`src/rtl/alu32_sched_pkg.sv`:
```
// alu32_sched_pkg: opcodes, FSM states, flag bit positions and counter width for the shared-ALU scheduler.
package alu32_sched_pkg;

    localparam logic [2:0] OP_NOTA = 3'd0;
    localparam logic [2:0] OP_NOTB = 3'd1;
    localparam logic [2:0] OP_AND  = 3'd2;
    localparam logic [2:0] OP_OR   = 3'd3;
    localparam logic [2:0] OP_XOR  = 3'd4;
    localparam logic [2:0] OP_XNOR = 3'd5;
    localparam logic [2:0] OP_ADD  = 3'd6;
    localparam logic [2:0] OP_SUB  = 3'd7;

    localparam int F_N = 3;
    localparam int F_Z = 2;
    localparam int F_C = 1;
    localparam int F_V = 0;

    localparam int CNT_W = 4;

    typedef enum logic [1:0] {S_IDLE, S_EXEC, S_RESP} state_t;

    function automatic logic [3:0] pack_flags(input logic n, input logic z, input logic c, input logic v);
        logic [3:0] f;
        f      = '0;
        f[F_N] = n;
        f[F_Z] = z;
        f[F_C] = c;
        f[F_V] = v;
        return f;
    endfunction

endpackage

```
`src/rtl/alu32_sched_rr_arb2.sv`:
```
// rr_arb2: two-way round-robin arbiter; on a tie the requester not granted last time wins.
module rr_arb2 (
    input  logic [1:0] req,
    input  logic       last_grant,
    output logic [1:0] grant
);

    always_comb grant = (req == 2'b11) ? (last_grant ? 2'b01 : 2'b10) : req;

endmodule

```
`src/rtl/alu32_sched.sv`:
```
// alu32_sched: shares one external combinational 32-bit ALU between two requesters
// with round-robin grant, ALU_LAT-cycle wait and a valid/ready tagged response.
module alu32_sched
    import alu32_sched_pkg::*;
#(
    parameter int ALU_LAT = 1
) (
    input  logic        clk,
    input  logic        reset_n,
    input  logic        req0_valid,
    output logic        req0_ready,
    input  logic [2:0]  req0_op,
    input  logic [31:0] req0_a,
    input  logic [31:0] req0_b,
    input  logic        req1_valid,
    output logic        req1_ready,
    input  logic [2:0]  req1_op,
    input  logic [31:0] req1_a,
    input  logic [31:0] req1_b,
    output logic [2:0]  alu_op,
    output logic [31:0] alu_a,
    output logic [31:0] alu_b,
    input  logic [31:0] alu_result,
    input  logic        alu_c,
    input  logic        alu_n,
    input  logic        alu_z,
    input  logic        alu_v,
    output logic        rsp_valid,
    input  logic        rsp_ready,
    output logic        rsp_id,
    output logic [31:0] rsp_result,
    output logic [3:0]  rsp_flags,
    output logic [3:0]  status_flags,
    output logic        busy
);

    state_t           state, state_nx;
    logic [CNT_W-1:0] cnt;
    logic             last_grant;
    logic [1:0]       grant;
    logic             accept, done, hs;

    rr_arb2 u_arb (
        .req        ({req1_valid, req0_valid}),
        .last_grant (last_grant),
        .grant      (grant)
    );

    always_comb begin
        accept = (state == S_IDLE) && (|grant);
        done   = (state == S_EXEC) && (cnt == '0);
        hs     = (state == S_RESP) && rsp_ready;
    end

    always_ff @(posedge clk or negedge reset_n)
        if (!reset_n) state <= S_IDLE;
        else          state <= state_nx;

    always_comb state_nx = accept ? S_EXEC : done ? S_RESP : hs ? S_IDLE : state;

    // Ready is gated by reset so a held-low reset never shows an accept.
    always_comb begin
        req0_ready = reset_n && (state == S_IDLE) && grant[0];
        req1_ready = reset_n && (state == S_IDLE) && grant[1];
        rsp_valid  = (state == S_RESP);
        busy       = (state != S_IDLE);
    end

    always_ff @(posedge clk or negedge reset_n) begin
        if (!reset_n) begin
            cnt          <= '0;
            last_grant   <= 1'b1;
            alu_op       <= '0;
            alu_a        <= '0;
            alu_b        <= '0;
            rsp_id       <= 1'b0;
            rsp_result   <= '0;
            rsp_flags    <= '0;
            status_flags <= '0;
        end else begin
            if (accept) begin
                alu_op <= grant[1] ? req1_op : req0_op;
                alu_a  <= grant[1] ? req1_a  : req0_a;
                alu_b  <= grant[1] ? req1_b  : req0_b;
                rsp_id <= grant[1];
                cnt    <= CNT_W'(ALU_LAT - 1);
            end
            if (state == S_EXEC && cnt != '0) cnt <= cnt - 1'b1;
            if (done) begin
                rsp_result <= alu_result;
                rsp_flags  <= pack_flags(alu_n, alu_z, alu_c, alu_v);
            end
            if (hs) begin
                status_flags <= rsp_flags;
                last_grant   <= rsp_id;
            end
        end
    end

endmodule

```
`config.mk`:
```
export PLATFORM = asap7
export DESIGN_NAME = alu32_sched
export DESIGN_NICKNAME = d
export VERILOG_FILES = /design/src/rtl/alu32_sched_pkg.sv /design/src/rtl/alu32_sched_rr_arb2.sv /design/src/rtl/alu32_sched.sv
export SDC_FILE = /design/constraint.sdc
export NUM_CORES = 1
export LEC_CHECK = 0
export BUFFER_PORTS_ARGS = -buffer_cell BUFx4_ASAP7_75t_R
export CAP_MARGIN = 25
export CORE_AREA = 1.5 1.5 18.1 11.7
export CORNER = TC
export DETAILED_ROUTE_END_ITERATION = 8
export DIE_AREA = 0 0 19.6 13.2
export PLACE_DENSITY = 0.95
export REMOVE_ABC_BUFFERS = 1
export SETUP_SLACK_MARGIN = 30.0
export SYNTH_ARGS = -nofsm -noshare
export SYNTH_HDL_FRONTEND = slang
export SYNTH_HIERARCHICAL = 1
export SYNTH_MINIMUM_KEEP_SIZE = 0
export SYNTH_SLANG_ARGS = --single-unit
export TNS_END_PERCENT = 1
```
`constraint.sdc`:
```
# times in ps, capacitances in fF
create_clock -name clk -period 624 [get_ports clk]
set_input_delay 31.2 -clock clk [delete_from_list [all_inputs] [get_ports clk]]
set_output_delay 31.2 -clock clk [all_outputs]
set_load 2 [all_outputs]
```
== After elaboration in Yosys (flattened, before gate mapping) ==
Index checks and enable logic that the tools add are counted.
Widths: inputs -> output; s select.
Operators by class
  add/sub/neg operators: 1
  eq/ne operators: 3
  muxes and demuxes: 10
  reduce and logical (&&, ||, !) cells: 14
Operators with widths (count)
  $mux 32: 2
  $mux 2: 5
  $mux 4: 2
  $logic_and 1x1->1: 7
  $eq 2x2->1 const B: 2
  $logic_not 4->1: 1
  $reduce_bool 2->1: 2
  $reduce_bool 4->1: 1
  $sub 4x1->4 const B: 1
  $mux 3: 1
  $reduce_bool 3->1: 1
  $eq 2x1->1 const B: 1
  $logic_not 2->1: 1
  $reduce_or 2->1: 1
Storage, ports and cells
  register bits after elaboration: 115
  input port bits: 175
  output and inout port bits: 112
  logic and storage cells: 38

== Depth between registers and ports, before layout ==
Gate-level depths: netlist of the first run.
  depth in word-level cells: 6
  mapped depth: 7
  gate-level depth less buffers: 5

== Hierarchy ==
The synthesis of the first run kept the hierarchy.
Modules (own cells, without submodules)
  alu32_sched: times used 1, cells an instance 658, area each 87.684 um^2, seq. area each 43.594 um^2
  rr_arb2: times used 1, cells an instance 3, area each 0.277 um^2, seq. area each 0.000 um^2

== Worst setup path after synthesis of the first run ==
Ideal clock, no wire load.
  kind: register to register
  start point: register last_grant
  end point: register alu_a[16]
  data arrival time: 226.4 ps
  slack: 371.8 ps
  cell stages (with the launch flop): 8
  period minus slack after synthesis: 252.2 ps
  cell sequence: DFFASRHQNx1 INVx1 AOI21x1 BUFx2 BUFx2 NAND2x1 OA211x2 AOI21x1
On the way
  longest elaborated chain between the ends: 4
  elaborated cells between the ends (all ways): 5
  classes of those cells: mux: 3; reduce/logical: 2
RTL lines
  from (decl): line alu32_sched.sv:39  | logic last_grant;
  from (signal assigned): line alu32_sched.sv:95  | last_grant <= rsp_id;
  $mux 2 (*) (2 in series): line alu32_sched_rr_arb2.sv:8  | always_comb grant = (req == 2'b11) ? (last_grant ? 2'b01 : 2'b10) : req;
  via grant[1]: line alu32_sched.sv:40  | logic [1:0] grant;
  $reduce_or 2->1: line alu32_sched.sv:50  | accept = (state == S_IDLE) && (|grant);
  $logic_and 1x1->1: line alu32_sched.sv:50
  to (signal assigned): line alu32_sched.sv:83  | alu_a <= grant[1] ? req1_a : req0_a;
  to (decl): line alu32_sched.sv:21  | output logic [31:0] alu_a,
Mark *: on every way through the listed nets, which the timed path passes. The rest lies on a longest branch.
A chain may end at the register's enable or synchronous reset.

== Worst setup path after layout of the first run ==
  start point: register last_grant
  end point: output req1_ready
On the way
  longest elaborated chain between the ends: 3
RTL lines
  $mux 2 (2 in series): line alu32_sched_rr_arb2.sv:8
  via grant[1]: line alu32_sched.sv:40
  $logic_and 1x1->1: line alu32_sched.sv:64  | req1_ready = reset_n && (state == S_IDLE) && grant[1];
  to (decl): line alu32_sched.sv:16  | output logic req1_ready,
The timed path passes the listed nets, and every way through them passes these cells.

==> results of run 1 <==
worst max-delay path: stages, from the launching register on:
cell and delay, ps:
DFFASRHQNx1 64, INVx1 18, AOI21x1 19, BUFx6f 75, AND3x1 53, BUFx4 28
logic make-up (layout without fill, tap and decap cells):
kind of cell,count (synthesis),after routing,synth area share [%]
AO/OA/AOI/OAI,187,187,23.6
flip-flops,115,115,49.6
AND/OR/NAND/NOR,125,125,13.2
other,1,115,0.0497
buffers and inverters,232,682,13.4
XOR/XNOR,1,1,0.182
layout make-up:
type | instances | area, sq um | area share [%]
well taps | 74 | 2.16 | 1.55
flip-flops and latches | 115 | 43.6 | 31.4
clock inverters | 13 | 1.43 | 1.03
multi-input cells | 313 | 32.5 | 23.4
repair buffers | 465 | 42.4 | 30.5
tie cells | 115 | 5.03 | 3.62
clock buffers | 19 | 3.75 | 2.70
inverters | 185 | 8.12 | 5.84
sequential cells by signal, summed over array words and instances, names as in the netlist, 2 cells and up:
signal and flops:
alu_op 3, state 2, alu_b 32, rsp_flags 4, cnt 4, status_flags 4
rsp_result 32, alu_a 32
metrics by stage:
step	hold WS, ps	total power [mW]	util (%)	cell area, sq um	cells
after detailed placement	57.8	1.10	73.2	121	1094
after global placement	57.2	1.09	73.2	121	1094
after CTS	0.0655	1.38	83.8	139	1297
after global routing	2.61	1.43	83.9	139	1299
final	6.47	1.39	83.9	139	1299
after floorplan	4.53	0.839	-	89.3	728
cell usage after synthesis:
cell type and count:
AND2x2 2, AND3x1 3, AND4x1 43, AND5x1 1
AO21x1 40, AOI211x1 1, AOI21x1 74, BUFx2 37
BUFx3 7, BUFx4f 2, BUFx6f 1, DFFASRHQNx1 115
INVx1 183, INVx2 2, NAND2x1 70, OA211x2 68
OA21x2 1, OAI21x1 2, OAI22x1 1, OR3x1 3
OR4x1 3, TIEHIx1 1, XNOR2x2 1
what timing repair did:
item | in CTS | in global routing
endpoints found under the setup margin | 0 | 0
endpoints found under the hold margin | 164 | 2
hold buffers | 171 | 2
cell usage in the layout (no fill, tap or decap), drive strengths merged:
| master | instances |
|---|---|
| XNOR2 | 1 |
| OA21 | 1 |
| INV | 197 |
| AOI211 | 1 |
| AO21 | 40 |
| CKINVDC | 1 |
| AND4 | 43 |
| OR4 | 3 |
| AND5 | 1 |
| AOI21 | 74 |
| OR3 | 3 |
| NAND2 | 70 |
| BUF | 484 |
| DFFASRHQN | 115 |
| OA211 | 68 |
| TIEHI | 115 |
| AND2 | 2 |
| AND3 | 3 |
| OAI21 | 2 |
| OAI22 | 1 |
power breakdown:
part           internal (mW)  switching (mW)  leakage [nW]  total [mW]
Combinational          0.353           0.345          84.2       0.699
Sequential             0.378          0.0767          20.8       0.455
Clock                  0.135           0.105          7.05       0.240
path summary, 6_finish.rpt:
path | from | end | slack, ps
setup / recovery | last_grant | req1_ready | 219
hold reg to reg | alu_b[17] | alu_b[17] | 57
hold / removal | alu_result[13] | rsp_result[13] | 6
setup reg to reg | state[0] | alu_b[18] | 228
max in group asynchronous | reset_n | last_grant | 514
min in group asynchronous | reset_n | cnt[2] | 23
layer usage:
metal | GRT usage (%) | share of wire, % | vias to the layer above | wire length (um)
M6 | 0 | 0.14 | 0 | 4
M1 | - | - | 3106 | -
M2 | 27.4 | 30 | 4446 | 853
M4 | 6.81 | 17 | 162 | 478
M5 | 4.75 | 5.9 | 2 | 168
M3 | 26.1 | 47 | 894 | 1350
M7 | 0 | 0 | - | 0
==> flow_summary.ini, run 1 <==
[worst_setup_path]
worstPathArrival_ps = 374
cp_data_required_time_ps = 593
end_kind = output port
criticalPathCategory = flip-flop to output port
worstRegToRegCells = 4
critPathMaxFanout = 137
setup.worst_path.start_class = flip-flop

[clock_network]
clkSinkCount = 115
clk_path_buf_depth = 2
cts_buffers = 17
clk_latency_ps = 82
cts_resized = 0
cts_max_level = 4
cts-root-buf = BUFx4
cts_tree = done
cts_setup_buffers = 0
clkTransAtPathRegs_ps = 15

[global_routing]
track_usage_pct = 13.2
grt_max_degree = 138
grt_overflow = 0
grt_pass1_wl_um = 4400
grt_pass1_vias = 8110

[sta]
clock_skew_ps = 5.45
setup_viol = 0
max_clock_freq_ghz = 2.47
max_slew_margin_pct = 12.5
rsz0062_at_grt = no
layout_min_cycle_time_ps = 405
hold_violations = 0
post-route-period-util_pct = 64.9
report.final.slew_viol_count = 0
setup_ws_ps = 219
finalSetupTns_ps = 0
worst_pin_slew_ps = 280

[yosys]
synth_top_area_share_pct = 49.6
yosysSeqAreaShare_pct = 49.6
synth_cells = 661
synth_top_cell_by_area = DFFASRHQNx1
synth.cell_area_sq_um = 88.0
avgSynthCellArea_sq_um = 0.133
synth.area.top_cells = DFFASRHQNx1, AOI21x1, INVx1
ys_types = 23
ys_warn_count = 33
synth.ff_latch_count = 115

[floorplanning]
die_h_um = 13.2
std_cell_rows = 37
die-width_um = 19.6
ios = 287
core_sq_um = 166
initial_utilization_pct = 53.1
fp.dieArea_sq_um = 259

[detailed_routing]
via_per_inst = 6.63
vias = 8610
wl_per_cell_um = 2.20
routed_wl_um = 2850
drc = 0
drtPass1Iterations = 4
ant_nets = 0
drt_iter0_drc = 252

[power]
power_density_nw_per_um2 = 10000
power_leakage_nw = 112
peakVddDrop_v = 0.00621

[hold_path]
hold_depth = 4
hold_path.class = primary input to flip-flop

[outcome]
outcome = completed

[place]
place_ws_ps = 239
globalplace.congestion = 0.549
port_buffers = 286
hpwl_um = 1880

[cells_and_area]
diodes = 0
drive_above_1_share_pct = 46.6
layout.nets = 1387
fill_cells = 592
syn2layout_area_growth_pct = 58.0

[job]
cap_violations = 0
No activity file was read; power rests on OpenSTA's default activity.
==> run 2, diff against run 1 <==
--- a/config.mk
+++ b/config.mk
@@ -7,11 +7,11 @@
 export LEC_CHECK = 0
 export BUFFER_PORTS_ARGS = -buffer_cell BUFx4_ASAP7_75t_R
 export CAP_MARGIN = 25
-export CORE_AREA = 1.5 1.5 18.1 11.7
+export CORE_AREA = 1.5 1.5 19.7 12.7
 export CORNER = TC
 export DETAILED_ROUTE_END_ITERATION = 8
-export DIE_AREA = 0 0 19.6 13.2
-export PLACE_DENSITY = 0.95
+export DIE_AREA = 0 0 21.2 14.2
+export PLACE_DENSITY = 0.87
 export REMOVE_ABC_BUFFERS = 1
 export SETUP_SLACK_MARGIN = 30.0
 export SYNTH_ARGS = -nofsm -noshare
==> constraint.sdc (replaced) <==
# times in ps, capacitances in fF
create_clock -name clk -period 350 [get_ports clk]
set_input_delay 17.5 -clock clk [delete_from_list [all_inputs] [get_ports clk]]
set_output_delay 17.5 -clock clk [all_outputs]
set_load 2 [all_outputs]
==> flow_summary.ini, run 2 (synthesis results as in run 1) <==
[detailed_routing]
wl_per_cell_um = 2.10
drt-m2-wl_um = 957
drtPass1Iterations = 4
wl_m3_um = 1510
routed_wl_um = 3120
drc = 0
wl_m4_um = 469
ant_nets = 0
vias = 9570
drt_iter0_drc = 259
via_per_inst = 6.44

[power]
power_leakage_nw = 127
peakVddDrop_v = 0.00782
power_density_nw_per_um2 = 17000

[job]
cap_violations = 0

[sta]
max_slew_margin_pct = 38.8
clock_skew_ps = 5.46
layout_min_cycle_time_ps = 322
post-route-period-util_pct = 92.0
report.final.slew_viol_count = 0
hold_violations = 0
setup_viol = 0
max_clock_freq_ghz = 3.10
rsz0062_at_grt = yes
worst_hold_slack_ps = 8.63
worst_pin_slew_ps = 196

[worst_setup_path]
critPathMostFrequentCell = AOI21x1
end_kind = flip-flop
cp_num_buf_inv = 3
criticalPathCategory = flip-flop to flip-flop
critical-path-top-delay-family = compound AO/OA/AOI/OAI gates
cp_data_required_time_ps = 411
cpMaxStageDelayCell = DFFASRHQNx1
cpPeakStageDelay_ps = 59
worstPathArrival_ps = 383
worstPathCellList = INVx1 > AOI21x1 > BUFx24 > NAND2x1 > OA211x2 > BUFx2 > AOI21x1
critPathMaxFanout = 69
setup.worst_path.start_class = flip-flop

[place]
globalplace.congestion = 0.563
port_buffers = 286
place.detailed.instances = 1109
hpwl_um = 1880

[cells_and_area]
top_regs = alu_a x32, alu_b x32, rsp_result x32
syn2layout_area_growth_pct = 74.0
layout_commonest_cell = BUFx2
layout.nets = 1568
fill_cells = 746
diodes = 0
most-common-layout-cells = BUFx2, BUFx4, INVx1, DFFASRHQNx1, TIEHIx1
fin_cells = 1487
drive_above_1_share_pct = 53.5

[clock_network]
cts-root-buf = BUFx4
cts_buffers = 17
cts_max_level = 4
clkSinkCount = 115
cts_tree = done
clkTransAtPathRegs_ps = 16
clk_path_buf_depth = 2
clk_latency_ps = 83

[floorplanning]
std_cell_rows = 41
die_h_um = 14.2
ios = 287
fp.dieArea_sq_um = 301
initial_utilization_pct = 43.8
core_sq_um = 201
die-width_um = 21.2

[global_routing]
grt_max_degree = 138
grt_pass1_vias = 8329
grt_pass1_wl_um = 4260
track_usage_pct = 11.0
grt_overflow = 0

[outcome]
outcome = completed

[hold_path]
hold_path.class = primary input to flip-flop
[run 2: cell count changes in the layout (fill, tap and decap cells not counted), sizes merged]
cell,delta
BUF,+182
CKINVDC,-1
INV,-1
[run 2: worst paths after layout]
kind	to	slack, ps	cells after the start	start
worst min register to register	alu_a[12]	57	1	alu_a[12]
min in group asynchronous	status_flags[1]	17	5	reset_n
worst max register to register	alu_b[24]	28	7	last_grant
max in group asynchronous	last_grant	239	5	reset_n
worst max-delay path	alu_b[24]	28	7	last_grant
worst min-delay path	rsp_result[31]	9	5	alu_result[31]
[run 2: metal layers]
layer | global-route usage, % | vias to the layer above | share of wire (%)
M2 | 23.8 | 4989 | 31
M3 | 20.5 | 930 | 48
M7 | 0 | - | 0
M1 | - | 3467 | -
M5 | 4.50 | 0 | 5.9
M4 | 5.77 | 184 | 15
M6 | 0 | 0 | 0
[run 2: repair_timing]
item	in CTS	in global routing
setup endpoints to repair	0	48
gates resized for setup	0	2
hold endpoints to repair	127	55
setup buffers	0	1
hold buffers	230	115
[run 2: stage by stage]
| step | cell area, sq um | worst slack (ps) | setup TNS [ps] | total power [mW] | utilization [%] |
|---|---|---|---|---|---|
| after floorplan | 89.3 | -627 | -45986 | 1.50 | - |
| after global placement | 123 | 61.1 | 0 | 1.97 | 61.0 |
| after detailed placement | 123 | 59.7 | 0 | 1.99 | 61.0 |
| after CTS | 144 | 30.1 | 0 | 2.50 | 71.8 |
| after global routing | 153 | 25.2 | 0 | 2.68 | 76.2 |
| final | 153 | 27.8 | 0 | 2.60 | 76.2 |
[run 2: where the power goes]
| group | switching (mW) | total (mW) | internal [mW] |
|---|---|---|---|
| registers | 0.129 | 0.803 | 0.674 |
| logic | 0.656 | 1.38 | 0.724 |
| clock network | 0.176 | 0.416 | 0.240 |
[run 2: layout make-up]
cell class / instances / area (sq um) / area share, %
repair buffers: 646 / 56.6 / 37.0
flip-flops and latches: 115 / 43.6 / 28.5
multi-input cells: 313 / 32.5 / 21.2
inverters: 185 / 8.12 / 5.31
tie cells: 115 / 5.03 / 3.29
clock buffers: 20 / 3.85 / 2.52
well taps: 82 / 2.39 / 1.56
clock inverters: 11 / 0.948 / 0.619
[run 2: tightest hold or removal path, delay by kind of cell]
kind            cells  cell delay [ps]
compound gates      1               17
buf+inv             3               56
simple gates        1               15
==> run 3, diff against run 2 <==
--- a/config.mk
+++ b/config.mk
@@ -7,11 +7,13 @@
 export LEC_CHECK = 0
 export BUFFER_PORTS_ARGS = -buffer_cell BUFx4_ASAP7_75t_R
 export CAP_MARGIN = 25
-export CORE_AREA = 1.5 1.5 19.7 12.7
+export CELL_PAD_IN_SITES_DETAIL_PLACEMENT = 0
+export CELL_PAD_IN_SITES_GLOBAL_PLACEMENT = 1
+export CORE_AREA = 1.5 1.5 22.4 14.3
 export CORNER = TC
 export DETAILED_ROUTE_END_ITERATION = 8
-export DIE_AREA = 0 0 21.2 14.2
-export PLACE_DENSITY = 0.87
+export DIE_AREA = 0 0 23.9 15.8
+export PLACE_DENSITY = 0.88
 export REMOVE_ABC_BUFFERS = 1
 export SETUP_SLACK_MARGIN = 30.0
 export SYNTH_ARGS = -nofsm -noshare
==> flow_summary.ini, run 3 (synthesis results as in run 1) <==
[detailed_routing]
drtPass1Iterations = 4
drt-m2-wl_um = 1020
drc = 0
wl_m4_um = 414
ant_nets = 0
routed_wl_um = 2950
wl_m3_um = 1330
via_per_inst = 6.09
wl_per_cell_um = 1.96
drt_iter0_drc = 150
vias = 9149

[clock_network]
cts_tree = done
cts_buffers = 17
cts_max_level = 4
clkSinkCount = 115
cts-root-buf = BUFx4
clk_path_buf_depth = 2
clk_latency_ps = 82
clkTransAtPathRegs_ps = 14

[cells_and_area]
fill_cells = 1242
multi_input_area_sq_um = 32.5
regArea_sq_um = 43.6
syn2layout_area_growth_pct = 75.1
layout.nets = 1576
most-common-layout-cells = BUFx2, BUFx4, INVx1, DFFASRHQNx1, TIEHIx1
fin_cells = 1503
post-route-util_pct = 59.5
layout_commonest_cell = BUFx2
top_regs = alu_a x32, alu_b x32, rsp_result x32
drive_above_1_share_pct = 53.6
diodes = 0

[worst_setup_path]
cpMaxStageDelayCell = DFFASRHQNx1
worstPathCellList = INVx1 > AOI21x1 > BUFx3 > OA211x2 > BUFx12f > OA211x2 > AOI21x1 > BUFx2
worstRegToRegCells = 8
cp_num_buf_inv = 4
end_kind = flip-flop
cp_data_required_time_ps = 413
path_depth = 8
setup.worst_path.start_class = flip-flop
critPathMaxFanout = 49
criticalPathCategory = flip-flop to flip-flop
cpPeakStageDelay_ps = 60
worstPathArrival_ps = 382
critical-path-top-delay-family = compound AO/OA/AOI/OAI gates

[global_routing]
grt_pass1_vias = 8109
grt_overflow = 0
grt_pass1_wl_um = 4200
grt_max_degree = 57
track_usage_pct = 8.85

[sta]
report.final.slew_viol_count = 0
setup_viol = 0
max_slew_margin_pct = 41.2
rsz0062_at_grt = no
post-route-period-util_pct = 91.2
max_clock_freq_ghz = 3.13
clock_skew_ps = 4.26
worst_hold_slack_ps = 2.51
worst_pin_slew_ps = 188
hold_violations = 0
layout_min_cycle_time_ps = 319
finalSetupTns_ps = 0

[power]
power_leakage_nw = 127
power_mw = 2.56
peakVddDrop_v = 0.00591
power_density_nw_per_um2 = 16600

[job]
cap_violations = 0

[floorplanning]
fp.dieArea_sq_um = 378
initial_utilization_pct = 34.0
ios = 287
die_h_um = 15.8
std_cell_rows = 46
core_sq_um = 259
die-width_um = 23.9

[place]
port_buffers = 286
place.detailed.instances = 1124
globalplace.congestion = 0.555
hpwl_um = 1970

[hold_path]
hold_path.class = primary input to asynchronous set/reset pin

[outcome]
outcome = completed
run 3: cell count changes in the layout (fill, tap and decap cells not counted), sizes merged:
cell,change
BUF,+15
INV,-9
run 3: worst paths after layout:
kind / startpoint / end / slack [ps]
min reg2reg: alu_a[25] / alu_a[25] / 57
max in group asynchronous: reset_n / alu_b[22] / 268
min in group clk: req1_valid / rsp_id / 8
max reg2reg: last_grant / alu_a[22] / 31
max: last_grant / alu_a[22] / 31
min: reset_n / status_flags[2] / 3
run 3: tightest hold or removal path: cells and delay by family:
kind	cells	cell delay, ps
buffers and inverters	4	95
run 3: cell type report:
cell class / count / area share, %
clock inverter: 2 / 0.0947
multi-input combinational: 313 / 21.1
tap: 92 / 1.74
tie: 115 / 3.27
inverter: 185 / 5.27
timing repair buffer: 654 / 36.9
sequential: 115 / 28.3
clock buffer: 27 / 3.29
run 3: routing by layer:
metal	track usage, %	vias to the layer above	part of all wire (%)
M7	0	-	0
M2	19.2	4840	35
M4	5.19	166	14
M1	-	3481	-
M3	16.1	662	45
M5	3.25	0	6.2
M6	0	0	0
run 3: per-stage QoR:
step,area (sq um),setup slack (ps)
global placement,123,65.4
finish,154,30.8
CTS,146,34.8
global route,154,25.8
floorplan,89.3,-627
detailed placement,123,64.4
run 3: where the power goes:
group / switching, mW / internal, mW
clock: 0.158 / 0.294
sequential: 0.124 / 0.674
combinational: 0.628 / 0.681
run 3: repair_timing:
action,in CTS,in global routing
setup buffers,1,2
hold buffers,233,113
setup endpoints to repair,1,27
hold endpoints to repair,146,68
pin swaps,1,1
resized for setup,6,2
cloned,1,0
